$ cat src/rtl/acc_unit.sv
// acc_unit: accumulator / execute stage fed by the registered operand-select mux.
// Applies one operation per accepted start command. Load, add, subtract, AND,
// clear and no-op complete in one cycle. Shifts run serially, one bit position
// per clock, under a busy/done handshake. zero and carry are registered flags
// for the sequencing controller.
//
// Build option: define ACC_UNIT_ROTATE_EN to make op 100/101 rotate-left /
// rotate-right instead of logical shifts. Ports and timing are identical.

module acc_unit #(
    parameter int WIDTH   = 32,
    parameter int SHAMT_W = 5
) (
    input  logic               clock,
    input  logic               reset,
    input  logic               start,
    input  logic [2:0]         op,
    input  logic [WIDTH-1:0]   din,
    input  logic [SHAMT_W-1:0] amt,
    output logic [WIDTH-1:0]   acc,
    output logic               busy,
    output logic               done,
    output logic               zero,
    output logic               carry
);

    typedef enum logic {
        IDLE  = 1'b0,
        SHIFT = 1'b1
    } state_t;

    typedef enum logic [2:0] {
        OP_NOP  = 3'b000,
        OP_LOAD = 3'b001,
        OP_ADD  = 3'b010,
        OP_SUB  = 3'b011,
        OP_SHL  = 3'b100,
        OP_SHR  = 3'b101,
        OP_AND  = 3'b110,
        OP_CLR  = 3'b111
    } op_t;

    state_t             state, state_nxt;
    logic [WIDTH-1:0]   acc_nxt;
    logic               carry_nxt;
    logic               busy_nxt;
    logic               done_nxt;
    logic [SHAMT_W-1:0] cnt, cnt_nxt;
    logic               dir, dir_nxt;    // 0: toward MSB, 1: toward LSB
    logic [WIDTH:0]     sum_w;
    logic [WIDTH:0]     diff_w;
    logic [WIDTH:0]     step_w;

    // One serial step toward the MSB; returns {bit shifted out, new value}.
    function automatic logic [WIDTH:0] step_left(input logic [WIDTH-1:0] v);
        logic fill;
`ifdef ACC_UNIT_ROTATE_EN
        fill = v[WIDTH-1];
`else
        fill = 1'b0;
`endif
        return {v[WIDTH-1], v[WIDTH-2:0], fill};
    endfunction

    // One serial step toward the LSB; returns {bit shifted out, new value}.
    function automatic logic [WIDTH:0] step_right(input logic [WIDTH-1:0] v);
        logic fill;
`ifdef ACC_UNIT_ROTATE_EN
        fill = v[0];
`else
        fill = 1'b0;
`endif
        return {v[0], fill, v[WIDTH-1:1]};
    endfunction

    // Arithmetic datapath: WIDTH+1-bit sum and difference; the top bit of the
    // difference is the unsigned borrow (din > acc).
    always_comb begin
        sum_w  = {1'b0, acc} + {1'b0, din};
        diff_w = {1'b0, acc} - {1'b0, din};
        step_w = dir ? step_right(acc) : step_left(acc);
    end

    // Next-state and next-register logic for the IDLE/SHIFT controller.
    always_comb begin
        state_nxt = state;
        acc_nxt   = acc;
        carry_nxt = carry;
        busy_nxt  = busy;
        done_nxt  = 1'b0;
        cnt_nxt   = cnt;
        dir_nxt   = dir;

        unique case (state)
            IDLE: begin
                if (start) begin
                    case (op_t'(op))
                        OP_NOP: begin
                            done_nxt = 1'b1;
                        end
                        OP_LOAD: begin
                            acc_nxt   = din;
                            carry_nxt = 1'b0;
                            done_nxt  = 1'b1;
                        end
                        OP_ADD: begin
                            acc_nxt   = sum_w[WIDTH-1:0];
                            carry_nxt = sum_w[WIDTH];
                            done_nxt  = 1'b1;
                        end
                        OP_SUB: begin
                            acc_nxt   = diff_w[WIDTH-1:0];
                            carry_nxt = diff_w[WIDTH];
                            done_nxt  = 1'b1;
                        end
                        OP_SHL, OP_SHR: begin
                            // A zero-length shift completes like a NOP.
                            if (amt == '0) begin
                                done_nxt = 1'b1;
                            end else begin
                                cnt_nxt   = amt;
                                dir_nxt   = op[0];
                                busy_nxt  = 1'b1;
                                state_nxt = SHIFT;
                            end
                        end
                        OP_AND: begin
                            acc_nxt   = acc & din;
                            carry_nxt = 1'b0;
                            done_nxt  = 1'b1;
                        end
                        OP_CLR: begin
                            acc_nxt   = '0;
                            carry_nxt = 1'b0;
                            done_nxt  = 1'b1;
                        end
                        default: begin
                            done_nxt = 1'b1;
                        end
                    endcase
                end
            end

            SHIFT: begin
                // start is deliberately not examined here: commands issued
                // while busy are dropped, not queued.
                acc_nxt   = step_w[WIDTH-1:0];
                carry_nxt = step_w[WIDTH];
                cnt_nxt   = cnt - 1'b1;
                if (cnt == SHAMT_W'(1)) begin
                    busy_nxt  = 1'b0;
                    done_nxt  = 1'b1;
                    state_nxt = IDLE;
                end
            end

            default: begin
                state_nxt = IDLE;
                busy_nxt  = 1'b0;
            end
        endcase
    end

    // State register; synchronous reset overrides everything, including a shift in flight.
    always_ff @(posedge clock) begin
        if (reset) begin
            state <= IDLE;
            acc   <= '0;
            zero  <= 1'b1;
            carry <= 1'b0;
            busy  <= 1'b0;
            done  <= 1'b0;
            cnt   <= '0;
            dir   <= 1'b0;
        end else begin
            state <= state_nxt;
            acc   <= acc_nxt;
            zero  <= (acc_nxt == '0);
            carry <= carry_nxt;
            busy  <= busy_nxt;
            done  <= done_nxt;
            cnt   <= cnt_nxt;
            dir   <= dir_nxt;
        end
    end

endmodule

$ cat config.mk
export PLATFORM = ihp-sg13g2
export DESIGN_NAME = acc_unit
export DESIGN_NICKNAME = d
export VERILOG_FILES = /design/src/rtl/acc_unit.sv
export SDC_FILE = /design/constraint.sdc
export NUM_CORES = 1
export LEC_CHECK = 0
export BUFFER_PORTS_ARGS = -buffer_cell sg13g2_buf_2
export CORE_ASPECT_RATIO = 2
export CORE_MARGIN = 20
export CORE_UTILIZATION = 65
export CTS_CLUSTER_SIZE = 8
export DETAILED_ROUTE_END_ITERATION = 10
export PLACE_DENSITY = 0.85
export SYNTH_ARGS = -nofsm -noshare
export SYNTH_HDL_FRONTEND = slang
export SYNTH_SLANG_ARGS = --single-unit
$ cat constraint.sdc
create_clock -name clock -period 4.9 [get_ports clock]
set_clock_uncertainty 0.05 [all_clocks]
set_input_delay 0 -clock clock [delete_from_list [all_inputs] [get_ports clock]]
set_output_delay 0 -clock clock [all_outputs]
set_load 0.05 [all_outputs]
==> metrics, run 1 <==
CP Capture Type flop; Rows 55; Routed WL 43200 µm; wl on Metal2 18500 µm; reg-to-reg critical path endpoint zero; first-pass GRT wire length 65500 µm; CP arrival 3.23 ns; synth top area cells dfrbpq_1 (14%), o21ai_1 (11%), a21oi_1 (7.1%), nor2_1 (6.8%), nand2_1 (6.2%); Slew HR 75.4%; IO Port Bufs 78; leakage 444 nW; via count 11200; total CTS buffers 9; Unique masters post-synth 38; Worst IR Drop VDD 1590 µV; DRC errors left 0; starting density of the core 66.8%; class of the most critical setup path flop to flop; post-route cell area 15800 µm²; Fin. Hold Viols 0; DR WL Metal4 9890 µm; Final period util 65.9%; Core Box Area 22000 µm²; dpl cell area 15400 µm²; all-layer global routing usage 15.5%; share of cells above drive strength 1 6.80%; combinational power share 40.0%; # diodes 0; gpl congestion 0.559; DRT Pass-1 Iters 7; largest net degree at the start of global routing 9; initial drt markers 1273; Well Taps 0; Metal3 Routed Length 14700 µm; H-tree depth 3; TNS Setup 0 ns; RR Startpoint acc[8]; Clock Latency Late Sink 0.19 ns; outcome finished clean; RSZ-0062 raised after global routing false; grt ovf 0; worst reg2reg path depth 15; final cell count without fillers 1485; Slew @ Worst Pin 0.617 ns; CTS max path bufs 2; Max Slew Vio Count 0; max-fanout violation count 0; DR vias/cell 7.52; CTS tree built; switch share 36.7%; most frequent cells in the layout o21ai_1 (175), nor2_1 (138), buf_1 (129); Post-DP HPWL 35200 µm; Setup violations, final 0; f_max 0.310 GHz; Final Critical Period 3.23 ns; die area 36900 µm²; post-CTS sizing 0; Synth top area share 14.4%; clock slew at reported path FFs 0.03 ns; post-layout net count 1525; die outline height 252 µm; Psw 0.000478 W; CTS Sinks 43; DRT antenna net count 0; Ports 79; sequential-to-total area share from yosys stat 14.4%; crit-path max FO 8; Sequential Power Share 39.9%; most area-hungry cell type in the Yosys netlist dfrbpq_1; CTS root buffer buf_8; die span in x 146 µm; Min-Delay Endpoint acc[8]; Final Util 71.8%; Worst Setup Start Kind flop; Mapped Avg Cell Area 10.7 µm²; hold path start din[8]; Tightest Hold Check Type primary input to flop; Area Growth Syn to Fin 7.44%; Hold Path Cell Cnt 5; antenna violations before repair 0; placed cells 1464; Power Dens Cells 82.5 nW/µm²; vias in the first global route 9480; Internal 0.000822 W; Ys Warns 1; wire length per cell 29.1 µm; synthesized area 14700 µm²; Fin Hold WS 0.221 ns; Most used DFF post-synth dfrbpq_1; clock group share of total power 20.0%; Cells after Synth 1364; max_cap viols 0; Worst EP required 4.90 ns; R2R Setup Slk 1.67 ns; Yosys reg bits 43; most common cell after layout, fill and taps aside o21ai_1; Setup Fix Bufs, Post-CTS 0
[synth_stat cells, drive strengths merged (36+ instances only)]
master and count:
dfrbpq 43, a221oi 61, nor2b 36, xnor2 36, nand2 126, o21ai 175, inv 61, a21o 36
buf 149, nand2b 43, nor3 49, nor2 140, a21oi 117, and2 40, nand3 58
[how the worst max path moves through the flow]
stage                  from  cells after the start   end
finish               acc[8]                     15  zero
global route         acc[8]                     15  zero
CTS                  acc[8]                     15  zero
detailed placement   acc[8]                     15  zero
global placement     acc[8]                     15  zero
floorplan           acc[12]                     17  zero
[power by group through the flow]
stage                     Clock, W  Sequential, W  Combinational, W
after floorplan                  0       0.000544          0.000347
after global placement           0       0.000523          0.000492
after detailed placement         0       0.000524          0.000499
after CTS                 0.000258       0.000519          0.000506
after global routing      0.000275       0.000521          0.000560
final                     0.000260       0.000519          0.000520
[per-stage QoR]
stage / power (W) / setup WS (ns)
floorplan: 0.000891 / 2.35
global placement: 0.00102 / 1.84
detailed placement: 0.00102 / 1.80
CTS: 0.00128 / 1.77
global route: 0.00136 / 1.50
finish: 0.00130 / 1.67
[sequential cells by signal (all words and copies together), names as in the netlist]
name,flops
dir,1
carry,1
state,1
acc,32
busy,1
done,1
cnt,5
zero,1
[cell families (layout without fill, tap and decap cells)]
group / Yosys count / after routing / share of synthesized area [%]
AOI/OAI and AO/OA: 417 / 417 / 29.4
xor gates and xnor gates: 52 / 52 / 5.15
buffers and inverters: 210 / 289 / 10.5
DFF: 43 / 43 / 14.4
muxes: 24 / 24 / 2.97
other: 1 / 43 / 0.0495
and+or+nand+nor: 617 / 617 / 37.5
[worst max-delay path, stage by stage, from the launching register on]
cell and delay [ns]:
dfrbpq_1 0.19, buf_1 0.17, xnor2_1 0.25, nand4_1 0.22, nor4_1 0.27, o21ai_1 0.33
nand4_1 0.12, nand4_1 0.27, and4_1 0.20, or2_1 0.18, xnor2_1 0.12, a221oi_1 0.17
o21ai_1 0.18, nor4_1 0.17, a21oi_1 0.12, nor3_2 0.09
[final cells by class]
type,instances,area [µm²]
flip-flops and latches,43,2110
inverters,61,334
fillers,1223,6200
clock inverters,5,27.2
clock buffers,9,212
multi-input cells,1110,11000
tie cells,43,312
repair buffers,214,1760
[routing by layer]
metal / part of all wire, % / track usage, % / vias to the layer above
Metal1: - / - / 5036
Metal3: 34 / 17.6 / 1156
Metal2: 43 / 41.6 / 4921
Metal5: 0.39 / 0 / -
Metal4: 23 / 6.35 / 49
[repair_timing]
item / 4_1_cts / 5_1_grt
setup endpoints to repair: 0 / 0
hold buffers: 7 / 0
endpoints found under the hold margin: 10 / 0
No activity file was read; power rests on OpenSTA's default activity.
==> inputs of run 2 (changes only) <==
--- a/config.mk
+++ b/config.mk
@@ -5,13 +5,14 @@
 export SDC_FILE = /design/constraint.sdc
 export NUM_CORES = 1
 export LEC_CHECK = 0
+export ABC_AREA = 1
 export BUFFER_PORTS_ARGS = -buffer_cell sg13g2_buf_2
 export CORE_ASPECT_RATIO = 2
 export CORE_MARGIN = 20
-export CORE_UTILIZATION = 65
+export CORE_UTILIZATION = 62
 export CTS_CLUSTER_SIZE = 8
 export DETAILED_ROUTE_END_ITERATION = 10
-export PLACE_DENSITY = 0.85
+export PLACE_DENSITY = 0.84
 export SYNTH_ARGS = -nofsm -noshare
 export SYNTH_HDL_FRONTEND = slang
 export SYNTH_SLANG_ARGS = --single-unit
==> constraint.sdc (replaced) <==
create_clock -name clock -period 3.2 [get_ports clock]
set_clock_uncertainty 0.05 [all_clocks]
set_input_delay 0 -clock clock [delete_from_list [all_inputs] [get_ports clock]]
set_output_delay 0 -clock clock [all_outputs]
set_load 0.05 [all_outputs]
==> metrics, run 2 <==
outcome finished clean (unchanged); Yosys reg bits 43 (unchanged); max reg flops 32 (unchanged); Final Critical Period 2.93 ns (was 3.23 ns); Max Slew Vio Count 0 (unchanged); Unique masters post-synth 28 (was 38); class of the most critical setup path flop to flop (unchanged); Area Growth Syn to Fin 12.2% (was 7.44%); RR Startpoint acc[2] (was acc[8]); total CTS buffers 9 (unchanged); Worst IR Drop VDD 2240 µV (was 1590 µV); DRC errors left 0 (unchanged); most common cell in the synthesized netlist nand2_1 (was o21ai_1); worst reg2reg path depth 28 (was 15); max-fanout violation count 0 (unchanged); Cells after Synth 1009 (was 1364); most frequent cells in the layout nand2_1 (175), nor2_1 (163), inv_1 (134) (was o21ai_1 (175), nor2_1 (138), buf_1 (129)); die span in x 131 µm (was 146 µm); Tightest Hold Check Type primary input to flop (unchanged); top flop regs acc: 32 flops, cnt: 5 flops (unchanged); max_cap viols 0 (unchanged); CTS tree built (unchanged); antenna violations before repair 0 (unchanged); Fin. Hold Viols 0 (unchanged); vias in the first global route 6367 (was 9480); DRT antenna net count 0 (unchanged); Worst EP required 3.21 ns (was 4.90 ns); Worst Setup Start Kind flop (unchanged); synth top area cells dfrbpq_1 (21%), nand2_1 (12%), nor2_1 (12%), a21oi_1 (8.6%), nand3_1 (7.4%) (was dfrbpq_1 (14%), o21ai_1 (11%), a21oi_1 (7.1%), nor2_1 (6.8%), nand2_1 (6.2%)); Core Box Area 16000 µm² (was 22000 µm²); slowest stage cell, crit path dfrbpq_1 (was o21ai_1); Clock Latency Late Sink 0.18 ns (was 0.19 ns); final cell count without fillers 1147 (was 1485); Rows 47 (was 55); placed cells 1125 (was 1464); initial drt markers 887 (was 1273); max incr delay on CP 0.25 ns (was 0.33 ns); leakage 322 nW (was 444 nW); hold path start amt[4] (was din[8]); f_max 0.342 GHz (was 0.310 GHz); # diodes 0 (unchanged); CP Capture Type flop (unchanged); Tot Pwr 0.00164 W (was 0.00130 W); Final Util 71.7% (was 71.8%); most common cell after layout, fill and taps aside nand2_1 (was o21ai_1); most area-hungry cell type in the Yosys netlist dfrbpq_1 (unchanged); CP arrival 2.94 ns (was 3.23 ns); R2R Setup Slk 0.27 ns (was 1.67 ns); Final period util 91.4% (was 65.9%); grt ovf 0 (unchanged); Slew HR 86.7% (was 75.4%); largest net degree at the start of global routing 9 (unchanged); Hold Path Cell Cnt 3 (was 5); CTS root buffer buf_8 (unchanged); Most used DFF post-synth dfrbpq_1 (unchanged); Synth top area share 20.6% (was 14.4%); RSZ-0062 raised after global routing false (unchanged); Post-DP HPWL 22500 µm (was 35200 µm); Ports 79 (unchanged); most used cell, CP nand2_2 (was nand4_1); via count 7444 (was 11200); H-tree depth 3 (unchanged); reg-to-reg critical path endpoint zero (unchanged); IO Port Bufs 78 (unchanged); Routed WL 27200 µm (was 43200 µm); starting density of the core 63.9% (was 66.8%); die area 29000 µm² (was 36900 µm²); all-layer global routing usage 12.9% (was 15.5%); clock slew at reported path FFs 0.03 ns (about the same); DRT Pass-1 Iters 5 (was 7); sequential-to-total area share from yosys stat 20.6% (was 14.4%); TNS Setup 0 ns (unchanged); DR vias/cell 6.49 (was 7.52); Power Dens Cells 143 nW/µm² (was 82.5 nW/µm²); share of cells above drive strength 1 13.2% (was 6.80%); first-pass GRT wire length 42000 µm (was 65500 µm); Min-Delay Endpoint cnt[4] (was acc[8]); synthesized area 10200 µm² (was 14700 µm²); gpl congestion 0.566 (was 0.559); post-layout net count 1187 (was 1525); Ys Warns 1 (unchanged); CTS max path bufs 2 (unchanged); top cells by count, synth nand2_1 (175), nor2_1 (163), inv_1 (130), a21oi_1 (97), nand3_1 (84) (was o21ai_1 (175), nor2_1 (138), nand2_1 (126), buf_1 (125), a21oi_1 (114)); die outline height 222 µm (was 252 µm); crit-path max FO 7 (was 8); CTS Sinks 43 (unchanged); Well Taps 0 (unchanged); wire length per cell 23.7 µm (was 29.1 µm); Mapped Avg Cell Area 10.1 µm² (was 10.7 µm²); Biggest register acc (unchanged); Setup violations, final 0 (unchanged); Slew @ Worst Pin 0.334 ns (was 0.617 ns)
-- run 2: cell types whose count changed after synthesis, moves of 28 or more --
cell / before / now
nor3_1: 45 / 6
a221oi_1: 61 / 18
o21ai_1: 175 / 66
and2_1: 40 / 12
nand2_2: 0 / 51
buf_1: 125 / 28
inv_1: 60 / 130
a21o_1: 36 / 4
nand2_1: 126 / 175
-- run 2: stage by stage --
stage | hold slack, ns | setup slack, ns | area (µm²)
6_report | 0.0213 | 0.275 | 11500
5_1_grt | 0.0200 | 0.00994 | 11500
4_1_cts | 0.00772 | 0.184 | 11400
3_5_place_dp | 0.151 | 0.265 | 11200
3_3_place_gp | 0.145 | 0.313 | 11200
2_1_floorplan | 0.0728 | 0.603 | 10500
-- run 2: routing by layer --
layer / vias to the layer above / track usage [%] / wire length, µm
Metal5: - / 0 / 8
Metal4: 4 / 1.49 / 4170
Metal3: 603 / 14.9 / 9620
Metal2: 3262 / 38.8 / 13400
Metal1: 3575 / - / -
-- run 2: what timing repair did --
item                                    CTS  global route
resized for setup                         0             5
hold buffers                              3             0
setup buffers                             0             5
endpoints found under the setup margin    0             1
endpoints found under the hold margin     7             0
-- run 2: cell type report --
| cell class | count | area, µm² |
|---|---|---|
| timing repair buffer | 123 | 1070 |
| fill | 931 | 4540 |
| multi-input combinational | 794 | 7050 |
| sequential | 43 | 2110 |
| tie | 43 | 312 |
| clock buffer | 9 | 212 |
| clock inverter | 5 | 27.2 |
| inverter | 130 | 709 |
-- run 2: critical path: cells and delay by family (launching register included) --
family / cells / cell delay [ns]
xor+xnor: 1 / 0.20
compound gates: 2 / 0.28
flops: 1 / 0.25
simple gates: 25 / 2.02
-- run 2: report_power, final --
group          internal (W)  switching (W)  total (W)
Combinational      0.000153       0.000321   0.000475
Sequential         0.000768      0.0000311   0.000799
Clock              0.000211       0.000156   0.000368
-- run 2: cells by family after synthesis --
| group | after synthesis | share of synthesized area (%) |
|---|---|---|
| xor+xnor | 21 | 2.98 |
| buf+inv | 171 | 10.5 |
| compound gates | 235 | 22.8 |
| simple gates | 538 | 43.1 |
| flops | 43 | 20.6 |
| other cells | 1 | 0.0709 |
-- run 2: how the worst max path moves through the flow --
| stage | cells past startpoint | slack, ns | from | end |
|---|---|---|---|---|
| after floorplan | 35 | 0.60 | acc[1] | zero |
| after global placement | 33 | 0.31 | acc[1] | zero |
| after detailed placement | 33 | 0.26 | acc[1] | zero |
| after CTS | 31 | 0.18 | op[0] | zero |
| after global routing | 33 | 0.01 | acc[1] | zero |
| final | 28 | 0.27 | acc[2] | zero |
